**src/rtl/cpu_ctrl_pkg.sv**
```systemverilog
// Shared types and constants for the multi-cycle CPU control unit.
package cpu_ctrl_pkg;

   localparam int unsigned INSTR_W  = 16;
   localparam int unsigned OPCODE_W = 4;
   localparam int unsigned SEL_W    = 2;
   localparam int unsigned IMM_W    = 8;
   localparam int unsigned ALU_OP_W = 2;

   localparam int unsigned OPCODE_LSB = 12;
   localparam int unsigned SEL_LSB    = 10;
   localparam int unsigned RSVD_LSB   = 8;
   localparam int unsigned IMM_LSB    = 0;

   typedef enum logic [2:0] {
      ST_FETCH,
      ST_DECODE,
      ST_EXECUTE,
      ST_WRITEBACK,
      ST_HALT
   } ctrl_state_t;

   localparam logic [OPCODE_W-1:0] OP_NOP   = 4'd0;
   localparam logic [OPCODE_W-1:0] OP_LOAD  = 4'd1;
   localparam logic [OPCODE_W-1:0] OP_ADD   = 4'd2;
   localparam logic [OPCODE_W-1:0] OP_SUB   = 4'd3;
   localparam logic [OPCODE_W-1:0] OP_STORE = 4'd4;
   localparam logic [OPCODE_W-1:0] OP_JMP   = 4'd5;
   localparam logic [OPCODE_W-1:0] OP_JZ    = 4'd6;
   localparam logic [OPCODE_W-1:0] OP_HALT  = 4'd7;

   localparam logic [ALU_OP_W-1:0] ALU_PASS = 2'b00;
   localparam logic [ALU_OP_W-1:0] ALU_ADD  = 2'b01;
   localparam logic [ALU_OP_W-1:0] ALU_SUB  = 2'b10;

   // Field order mirrors the instruction word, MSB first.
   typedef struct packed {
      logic [OPCODE_W-1:0] opcode;
      logic [SEL_W-1:0]    sel;
      logic [1:0]          rsvd;
      logic [IMM_W-1:0]    imm;
   } instr_t;

endpackage

```
**src/rtl/instr_decode.sv**
```systemverilog
// Combinational opcode decoder: ALU operation and instruction-class flags.
module instr_decode
   import cpu_ctrl_pkg::*;
(
   input  logic [OPCODE_W-1:0] opcode,
   output logic [ALU_OP_W-1:0] alu_op_c,
   output logic                alu_write_c,
   output logic                store_c,
   output logic                jump_c,
   output logic                halt_c
);

   always_comb begin
      alu_op_c    = ALU_PASS;
      alu_write_c = 1'b0;
      store_c     = 1'b0;
      jump_c      = 1'b0;
      halt_c      = 1'b0;
      unique case (opcode)
         OP_LOAD: alu_write_c = 1'b1;
         OP_ADD: begin
            alu_op_c    = ALU_ADD;
            alu_write_c = 1'b1;
         end
         OP_SUB: begin
            alu_op_c    = ALU_SUB;
            alu_write_c = 1'b1;
         end
         OP_STORE: store_c = 1'b1;
         OP_JMP,
         OP_JZ:    jump_c  = 1'b1;
         OP_HALT:  halt_c  = 1'b1;
         // NOP and opcodes 8-15 behave as NOP
         default: ;
      endcase
   end

endmodule

```
**src/rtl/cpu_control_unit.sv**
```systemverilog
// Multi-cycle control FSM: fetch over valid/ready, decode, drive mux/ALU/strobes, own the PC.
module cpu_control_unit
   import cpu_ctrl_pkg::*;
#(
   parameter int unsigned ADDR_WIDTH  = 8,
   parameter int unsigned INSTR_WIDTH = 16
) (
   input  logic                   clk,
   input  logic                   rst_n,
   input  logic                   instr_valid,
   input  logic [INSTR_WIDTH-1:0] instr_data,
   output logic                   instr_ready,
   input  logic                   zero_flag,
   output logic [ADDR_WIDTH-1:0]  pc,
   output logic [SEL_W-1:0]       mux_sel,
   output logic [IMM_W-1:0]       imm,
   output logic [ALU_OP_W-1:0]    alu_op,
   output logic                   acc_we,
   output logic                   mem_we,
   output logic                   halted
);

   ctrl_state_t state_q, state_d;
   instr_t      ir_q, ir_d;

   logic [ADDR_WIDTH-1:0] pc_d;
   logic [SEL_W-1:0]      mux_sel_d;
   logic [IMM_W-1:0]      imm_d;
   logic [ALU_OP_W-1:0]   alu_op_d;
   logic                  instr_ready_d, acc_we_d, mem_we_d, halted_d;

   logic [ALU_OP_W-1:0] dec_alu_op_c;
   logic                dec_alu_write_c, dec_store_c, dec_jump_c, dec_halt_c;
   logic                unused_rsvd_c;

   assign unused_rsvd_c = ^ir_q.rsvd;

   instr_decode u_decode (
      .opcode      (ir_q.opcode),
      .alu_op_c    (dec_alu_op_c),
      .alu_write_c (dec_alu_write_c),
      .store_c     (dec_store_c),
      .jump_c      (dec_jump_c),
      .halt_c      (dec_halt_c)
   );

   // Next-state, datapath-register and strobe logic
   always_comb begin
      state_d   = state_q;
      ir_d      = ir_q;
      pc_d      = pc;
      mux_sel_d = mux_sel;
      imm_d     = imm;
      alu_op_d  = alu_op;
      unique case (state_q)
         ST_FETCH: begin
            if (instr_valid) begin
               ir_d    = instr_t'(instr_data);
               pc_d    = pc + ADDR_WIDTH'(1);
               state_d = ST_DECODE;
            end
         end
         ST_DECODE: begin
            mux_sel_d = ir_q.sel;
            imm_d     = ir_q.imm;
            alu_op_d  = dec_alu_op_c;
            state_d   = ST_EXECUTE;
         end
         ST_EXECUTE: begin
            if (dec_jump_c && ((ir_q.opcode == OP_JMP) || zero_flag)) begin
               pc_d = ADDR_WIDTH'(ir_q.imm);
            end
            if (dec_halt_c) begin
               state_d = ST_HALT;
            end else if (dec_alu_write_c) begin
               state_d = ST_WRITEBACK;
            end else begin
               state_d = ST_FETCH;
            end
         end
         ST_WRITEBACK: state_d = ST_FETCH;
         ST_HALT:      state_d = ST_HALT;
         default:      state_d = ST_FETCH;
      endcase

      // Strobes are flopped decodes of the state being entered, so they track the state register glitch-free.
      instr_ready_d = (state_d == ST_FETCH);
      acc_we_d      = (state_d == ST_WRITEBACK);
      mem_we_d      = (state_d == ST_EXECUTE) && dec_store_c;
      halted_d      = (state_d == ST_HALT);
   end

   always_ff @(posedge clk or negedge rst_n) begin
      if (!rst_n) begin
         state_q     <= ST_FETCH;
         ir_q        <= '0;
         pc          <= '0;
         mux_sel     <= '0;
         imm         <= '0;
         alu_op      <= ALU_PASS;
         instr_ready <= 1'b1;
         acc_we      <= 1'b0;
         mem_we      <= 1'b0;
         halted      <= 1'b0;
      end else begin
         state_q     <= state_d;
         ir_q        <= ir_d;
         pc          <= pc_d;
         mux_sel     <= mux_sel_d;
         imm         <= imm_d;
         alu_op      <= alu_op_d;
         instr_ready <= instr_ready_d;
         acc_we      <= acc_we_d;
         mem_we      <= mem_we_d;
         halted      <= halted_d;
      end
   end

endmodule
```
**config.mk**
```make
export PLATFORM = asap7
export DESIGN_NAME = cpu_control_unit
export DESIGN_NICKNAME = d
export VERILOG_FILES = /design/src/rtl/cpu_ctrl_pkg.sv /design/src/rtl/instr_decode.sv /design/src/rtl/cpu_control_unit.sv
export SDC_FILE = /design/constraint.sdc
export NUM_CORES = 1
export LEC_CHECK = 0
export ABC_AREA = 0
export BUFFER_PORTS_ARGS = -buffer_cell BUFx2_ASAP7_75t_R
export CAP_MARGIN = 10
export CORE_UTILIZATION = 50
export CORNER = TC
export CTS_CLUSTER_SIZE = 20
export DETAILED_ROUTE_END_ITERATION = 10
export PLACE_DENSITY = 0.8
export SLEW_MARGIN = 20
export SYNTH_ARGS = -nofsm -noshare
export SYNTH_HDL_FRONTEND = slang
export SYNTH_HIERARCHICAL = 1
export SYNTH_MINIMUM_KEEP_SIZE = 0
export SYNTH_SLANG_ARGS = --single-unit
```
**constraint.sdc**
```tcl
# times in ps, capacitances in fF
create_clock -name clk -period 330 [get_ports clk]
set_clock_uncertainty 10 [all_clocks]
set_input_delay 66 -clock clk [delete_from_list [all_inputs] [get_ports clk]]
set_output_delay 66 -clock clk [all_outputs]
set_load 3 [all_outputs]
```
==> metrics.txt, run 1 <==
largest family of logic cells by synthesized area=compound AO/OA/AOI/OAI gates; M2 Routed Length=187 um; CP required=358 ps; Post-Route WL=465 um; share of cells above drive strength 1=approximately a third; Final Cell Area=between 30 and 40 um^2; per-cell routed wire length=1.36 um; hold crit path type=primary input to flop; sequential area share after synthesis=between 50% and 60%; power share of the clock group=12.8%; Resized Gates After CTS=0; DP Area=35.0 um^2; Setup crit end kind=flop; Via density=around 5.7; worst setup margin=31.2 ps; area added between synthesis and finish=22.8%; routed vias=1970; Die W=9.65 um; port bufs=41; post-synthesis area per instance=around 0.14 um^2; CP startpoint kind=flop; Simple-Gate Fraction of Synth Area=18.5%; post-synthesis adder-cell area fraction=0%; First-pass DRT Iterations=3; Final TNS setup=0 ps; FMAX=3.35 GHz; Tcrit/Tclk final=90.5%; top cells by count, synth=DFFASRHQNx1, INVx1, OA21x2; gr ovfl total=0; Least-Margin Pin Slew=174 ps; M3 wire length=197 um; XOR/XNOR share of the synthesized area=less than 1%; final setup fails=0; largest area contributor in the netlist=DFFASRHQNx1; Hold Buf Count CTS=0; # IOs=44; number of H-tree levels=2; clk buf depth=2; switching pwr=296 uW; final hold vios=0; Synth cell types=25; Sw Share=39.0%; nets@finish=306; power per cell area=21100 nW/um^2; Post-DRT Antenna Nets=0; Initial Util=about half; clock slew at reported path FFs=about 37 ps; Comb pwr share=49.6%; Post-Synthesis Cells=between 200 and 250; Max IR drop VDD=4590 uV; Seq pwr share=roughly 38%; vias in the first global route=1811; CTS tree=built; crit-path max FO=9; Core Area=57.6 um^2; Compound-Gate Fraction of Synth Area=20.0%; share of the synthesized area in the top cell type=51.9%; WP data arrival=between 300 and 400 ps; CTS Sinks=40; first-pass GRT wire length=801 um; Slew HR=~46%; die area=93.0 um^2; Leak Pwr=23.4 nW; ys async rst share=100%; fin. max-slew vios=0; worst-skew pair later-pin latency=approximately 53 ps; Seq cells post-synth=40; row count=28; Die H=9.65 um; Setup WS pre-CTS=37.9 ps; unrepaired setup endpoints after global routing=false; Top FF cell, synth=DFFASRHQNx1; Syn. warnings=33; post-CTS setup buffers=0; # diodes=0; Iteration-0 DRC Markers=just over 60; total track usage=6.92%; dominant cells by area after synthesis=DFFASRHQNx1, OA21x2, INVx1; Num CTS Buffers=5; Root Driver=BUFx2; status=finished, final reports clean; Mapped Area=roughly 30 um^2; max-cap viol count=0; min cycle time layout=299 ps; routed wl M4=56 um; DP HPWL=~340 um; # DRC=0; gpl congestion=roughly 0.52; internal power=462 uW; largest net degree at the start of global routing=41; Crit Path Class=flop to flop
## final cells by class
type / instances / area, um^2
Fill cell: 316 / 21.7
Sequential cell: 40 / 15.2
Multi-Input combinational cell: 115 / 11.4
Timing Repair Buffer: 44 / 3.25
Inverter: 40 / 1.75
Tie cell: 40 / 1.75
Tap cell: 56 / 1.63
Clock buffer: 8 / 0.948
## critical path: stages (launching register included)
cell	delay (ps)
DFFASRHQNx1	71
INVx1	29
XOR2x1	31
AND3x2	21
OA211x2	52
NOR2x2	32
OA211x2	36
## path summary, 6_finish.rpt
check | cells after the start | end | slack (ps) | from
worst max-delay path | 6 | pc[3] | 31 | ir_q[13]
worst min-delay path | 2 | ir_q[4] | 15 | instr_data[4]
worst max register to register | 6 | pc[3] | 31 | ir_q[13]
worst min register to register | 1 | pc[7] | 44 | pc[7]
max in group asynchronous | 1 | instr_ready | 204 | rst_n
min in group asynchronous | 1 | acc_we | 31 | rst_n
## routing by layer
metal / global-route usage (%) / vias up / part of all wire, %
M4: 3.49 / 23 / 12
M3: 11.9 / 115 / 42
M7: 0 / - / 0
M5: 2.70 / 0 / 4.7
M1: - / 784 / -
M2: 16.3 / 1048 / 40
M6: 0 / 0 / 0
## flip-flops by register name, indices dropped and copies added, names as in the netlist
register and count:
ir_q 14, imm 8, pc 8, alu_op 2, mux_sel 2, state_q 2
acc_we 1, halted 1, instr_ready 1, mem_we 1
## power by group through the flow
stage / Sequential (mW) / Clock (mW) / Combinational, mW
2_1_floorplan: 0.284 / 0 / 0.318
3_3_place_gp: 0.290 / 0 / 0.373
3_5_place_dp: 0.291 / 0 / 0.377
4_1_cts: 0.286 / 0.0985 / 0.378
5_1_grt: 0.290 / 0.102 / 0.397
6_report: 0.286 / 0.0968 / 0.376
## placed cells by master (no fill, tap or decap), drive strengths merged
master,n
BUF,52
OR4,4
OAI21,1
OR3,8
INV,40
AND2,4
OA21,24
XOR2,1
DFFASRHQN,40
NAND2,14
AND4,4
AND3,8
OA22,6
OAI22,4
OA211,2
NOR2,15
TIEHI,40
AO21,18
OR2,2
## stage by stage
step | power (mW) | utilization [%] | std cells | hold WS [ps]
after floorplan | 0.602 | - | 246 | 29.3
after CTS | 0.762 | 62.4 | 343 | 13.9
final | 0.758 | 62.4 | 343 | 15.2
after detailed placement | 0.667 | 60.7 | 335 | 47.2
after global routing | 0.789 | 62.4 | 343 | 11.5
after global placement | 0.663 | 60.7 | 335 | 46.7
## cell families (layout without fill, tap and decap cells)
kind of cell / after synthesis / count (layout)
simple gates: 59 / 59
other cells: 1 / 40
buf+inv: 51 / 92
xor+xnor: 1 / 1
compound gates: 55 / 55
flops: 40 / 40
Power figures use the tool's default switching activity.
==> run 2: changes to the inputs <==
- PLACE_DENSITY: 0.8 -> 0.81
- REMOVE_ABC_BUFFERS: default -> 1
- SYNTH_HIERARCHICAL: 1 -> default
- SYNTH_MINIMUM_KEEP_SIZE: 0 -> default
==> metrics.txt, run 2 <==
status=finished, final reports clean; DP HPWL=364 um; share of the synthesized area in the top cell type=53.8%; WP data arrival=315 ps; power per cell area=roughly 21000 nW/um^2; unrepaired setup endpoints after global routing=false; Slew HR=46.4%; Largest regs=ir_q x14, imm x8, pc x8; final hold vios=0; CP startpoint kind=flop; cell depth of the worst hold path=2; Least-Margin Pin Slew=between 150 and 200 ps; Synth cell types=24; Initial Util=51.9%; power share of the clock group=a little over a tenth; Root Driver=BUFx2; Die W=9.51 um; post-synthesis adder-cell area fraction=0%; R2R Path Start=halted; CTS tree=built; First-pass DRT Iterations=3; internal power=429 uW; max-cap viol count=0; min-delay src=instr_data[6]; area occupied by multi-input gates=about 11 um^2; Compound-Gate Fraction of Synth Area=20.7%; Final TNS setup=0 ps; FMAX=between 3 and 4 GHz; first-pass GRT wire length=809 um; post-CTS setup buffers=0; min cycle time layout=288 ps; worst setup margin=41.9 ps; clock slew at reported path FFs=35 ps; Leak Pwr=21.6 nW; Die H=between 9 and 10 um; Mapped Area=28.2 um^2; share of cells above drive strength 1=28.5%; cell with the most instances after synthesis=DFFASRHQNx1; switching pwr=291 uW; die area=90.4 um^2; fin. max-slew vios=0; largest net degree at the start of global routing=between 40 and 50; row count=27; Comb pwr share=48.8%; gpl congestion=0.516; Simple-Gate Fraction of Synth Area=17.8%; Num CTS Buffers=5; final setup fails=0; Max IR drop VDD=4690 uV; worst-skew pair later-pin latency=53 ps; CP required=~360 ps; Core Area=54.3 um^2; vias in the first global route=1821; Hold EP=ir_q[6]; Final Core Density=about 64%; commonest non-fill, non-tap cell in the layout=BUFx2; gr ovfl total=0; r2r setup slk=42 ps; XOR/XNOR share of the synthesized area=0%; Setup WS pre-CTS=between 50 and 60 ps; CTS Sinks=40; crit-path max FO=10; number of H-tree levels=2; post-synthesis area per instance=0.146 um^2; R2R cell count=5; nets@finish=296; dominant cells by area after synthesis=DFFASRHQNx1, AO21x1, INVx1; most frequent cells in the layout=BUFx2, DFFASRHQNx1, TIEHIx1; sequential area share after synthesis=between 50% and 60%; # DRC=0; hold crit path type=primary input to flop; ys async rst share=100%; Resized Gates After CTS=0; Post-DRT Antenna Nets=0; fill count=330; Syn. warnings=1; Hold Buf Count CTS=0; Post-Synthesis Cells=slightly below 200; Seq pwr share=40.6%; max reg flops=14; per-cell routed wire length=1.47 um; largest area contributor in the netlist=DFFASRHQNx1; top cells by count, synth=DFFASRHQNx1, INVx1, AO21x1; Post-Route WL=488 um; Tcrit/Tclk final=87.3%; Sequential Area=15.2 um^2; Setup crit end kind=flop; Sw Share=about two fifths; port bufs=between 40 and 50; clk buf depth=2; Via density=about 6; area added between synthesis and finish=23.7%; routed vias=slightly below 2000; r2r endpoint=pc[5]; Iteration-0 DRC Markers=33; # IOs=44; largest family of logic cells by synthesized area=compound AO/OA/AOI/OAI gates; # diodes=0; Crit Path Class=flop to flop; most flop-heavy register=ir_q; Seq cells post-synth=40; Top FF cell, synth=DFFASRHQNx1; total track usage=7.17%
[run 2: changes by cell type after synthesis, moves of 3 or more]
| cell | delta |
|---|---|
| OA21x2 | -11 |
| OA22x2 | -6 |
| AO21x1 | +5 |
| AO22x1 | +5 |
| INVx1 | -5 |
| OAI21x1 | +5 |
| AND3x1 | -4 |
| AO22x2 | +4 |
| BUFx2 | -3 |
| OAI22x1 | -3 |
| OR4x1 | +3 |
[run 2: cells by family after synthesis]
| family | Yosys count |
|---|---|
| other | 1 |
| DFF | 40 |
| AOI/OAI and AO/OA | 55 |
| and+or+nand+nor | 55 |
| buffers and inverters | 42 |
[run 2: worst max-delay path by stage]
stage	to	slack [ps]	depth (start not counted)	startpoint
floorplan	alu_op[0]	53	4	state_q[0]
global placement	pc[5]	51	5	halted
detailed placement	pc[5]	50	5	halted
CTS	pc[5]	45	5	halted
global route	pc[5]	33	5	halted
finish	pc[5]	42	5	halted
[run 2: area by class of cell]
class | count | share of cell area, %
timing repair buffer | 44 | 9.49
clock buffer | 8 | 1.96
tie | 40 | 5.02
sequential | 40 | 43.5
multi-input combinational | 110 | 31.1
inverter | 35 | 4.39
tap | 54 | 4.52
[run 2: per-stage QoR]
| stage | hold slack (ps) | total power [mW] | instance area, um^2 | cells |
|---|---|---|---|---|
| 2_1_floorplan | 29.3 | 0.563 | 29.3 | 225 |
| 3_3_place_gp | 46.7 | 0.644 | 34.2 | 323 |
| 3_5_place_dp | 47.0 | 0.650 | 34.2 | 323 |
| 4_1_cts | 15.8 | 0.722 | 34.9 | 331 |
| 5_1_grt | 13.0 | 0.747 | 34.9 | 331 |
| 6_report | 16.9 | 0.719 | 34.9 | 331 |
[run 2: metal layers]
layer / GRT usage [%] / part of all wire (%) / wire (um)
M2: 15.0 / 36 / 177
M5: 3.21 / 5.3 / 26
M7: 0 / 0 / 0
M6: 0 / 0 / 0
M3: 13.9 / 49 / 237
M4: 3.22 / 9.6 / 47
[run 2: worst max-delay path, stage by stage, from the launching register on]
cell	delay (ps)
DFFASRHQNx1	78
NAND2x1	23
OR4x1	45
AO21x1	50
NAND2x2	34
AO22x1	30
[run 2: power by group through the flow]
| stage | sequential, mW | clock, mW | combinational, mW |
|---|---|---|---|
| after global routing | 0.297 | 0.0801 | 0.370 |
| after global placement | 0.296 | 0 | 0.348 |
| after detailed placement | 0.297 | 0 | 0.352 |
| final | 0.292 | 0.0757 | 0.351 |
| after floorplan | 0.289 | 0 | 0.275 |
| after CTS | 0.292 | 0.0765 | 0.353 |
==> run 3: changes to the inputs <==
- CORE_UTILIZATION: 50 -> 47
- CTS_BUF_LIST: default -> BUFx4_ASAP7_75t_R
- PLACE_DENSITY: 0.81 -> 0.77
==> metrics.txt, run 3 (same netlist as run 2, synthesis figures left out) <==
worst-skew pair later-pin latency=57 ps; Largest regs=ir_q x14, imm x8, pc x8; Leak Pwr=roughly 22 nW; Max IR drop VDD=~4500 uV; WP data arrival=316 ps; unrepaired setup endpoints after global routing=false; FMAX=3.50 GHz; Final TNS setup=0 ps; max reg flops=14; Post-Route WL=493 um; power per cell area=about 21000 nW/um^2; Hold EP=ir_q[6]; Tcrit/Tclk final=86.5%; most frequent cells in the layout=BUFx2, DFFASRHQNx1, TIEHIx1; min-delay src=instr_data[6]; clk buf depth=2; routed vias=1960; min cycle time layout=285 ps; die area=94.9 um^2; M3 wire length=between 200 and 250 um; Setup crit end kind=flop; max-cap viol count=0; commonest non-fill, non-tap cell in the layout=BUFx2; R2R cell count=5; Resized Gates After CTS=0; post-CTS setup buffers=0; per-cell routed wire length=1.48 um; r2r setup slk=45 ps; R2R Path Start=state_q[0]; clock slew at reported path FFs=26 ps; gr ovfl total=0; Iteration-0 DRC Markers=32; port bufs=41; Num CTS Buffers=5; final hold slack=~16 ps; hold crit path type=primary input to flop; CP max-delay cell=DFFASRHQNx1; area added between synthesis and finish=24.0%; gpl congestion=0.523; # diodes=0; routed wl M4=38 um; share of cells above drive strength 1=between 20% and 30%; crit-path max FO=10; first-pass GRT wire length=just over 800 um; CP top delay family=simple AND/OR/NAND/NOR gates; Hold Buf Count CTS=0; row count=28; Die W=just under 10 um; CP required=361 ps; # IOs=44; status=finished, final reports clean; largest net degree at the start of global routing=41; Die H=9.74 um; CTS tree=built; number of H-tree levels=2; PnR Total Power=720 uW; CP max stage delay=73 ps; cell depth of the worst hold path=2; fin. max-slew vios=0; WP buf/inv=0; Core Area=58.0 um^2; Crit Path Class=flop to flop; Initial Util=between 40% and 50%; CP startpoint kind=flop; final setup fails=0; total track usage=6.71%; Cell Chain, Critical Path=NAND2x1 > OR4x1 > AO21x1 > NAND2x2 > AO22x1; Via density=just under 6; Least-Margin Pin Slew=roughly 170 ps; nets@finish=about 300; vias in the first global route=1900; Post-DRT Antenna Nets=0; CTS Sinks=40; # DRC=0; r2r endpoint=pc[5]; M2 Routed Length=190 um; DP HPWL=364 um; final hold vios=0; most flop-heavy register=ir_q; Root Driver=BUFx4; Slew HR=45.8%; First-pass DRT Iterations=4
## run 3: worst register-to-register path: stages, from the launching register on
cell and delay [ps]:
DFFASRHQNx1 73, NAND2x1 25, OR4x1 46, AO21x1 50, NAND2x2 36, AO22x1 30
## run 3: where the power goes
group / internal [mW] / leakage (nW) / total [mW] / switching [mW]
combinational: 0.163 / 14.0 / 0.351 / 0.188
clock: 0.0298 / 0.750 / 0.0761 / 0.0463
sequential: 0.235 / 6.85 / 0.293 / 0.0581
total: 0.428 / 21.6 / 0.720 / 0.293
## run 3: cell type report
type                       instances  area [um^2]
fill                             334         23.0
sequential                        40         15.2
multi-input combinational        110         10.9
timing repair buffer              44         3.31
tie                               40         1.75
tap                               56         1.63
inverter                          35         1.53
clock buffer                       5        0.510
clock inverter                     3        0.175
## run 3: how the worst max path moves through the flow
stage	from	end	slack [ps]	cells after the start
2_1_floorplan	state_q[0]	alu_op[0]	53	4
3_3_place_gp	halted	pc[5]	51	5
3_5_place_dp	halted	pc[5]	49	5
4_1_cts	halted	pc[5]	47	5
5_1_grt	halted	pc[5]	37	5
6_report	state_q[0]	pc[5]	45	5
## run 3: metrics by stage
stage	cells	area [um^2]	utilization [%]	setup slack [ps]
2_1_floorplan	225	29.3	-	53.0
3_3_place_gp	325	34.2	59.1	51.2
3_5_place_dp	325	34.2	59.1	48.6
4_1_cts	333	34.9	60.3	46.6
5_1_grt	333	34.9	60.3	37.2
6_report	333	34.9	60.3	44.7
## run 3: metal layers
| metal | vias to the layer above | part of all wire [%] | global-route usage [%] |
|---|---|---|---|
| M7 | - | 0 | 0 |
| M6 | 0 | 0 | 0 |
| M5 | 0 | 4.5 | 3.08 |
| M4 | 27 | 7.7 | 2.57 |
| M3 | 92 | 49 | 13.7 |
| M2 | 1079 | 39 | 13.4 |
| M1 | 762 | - | - |
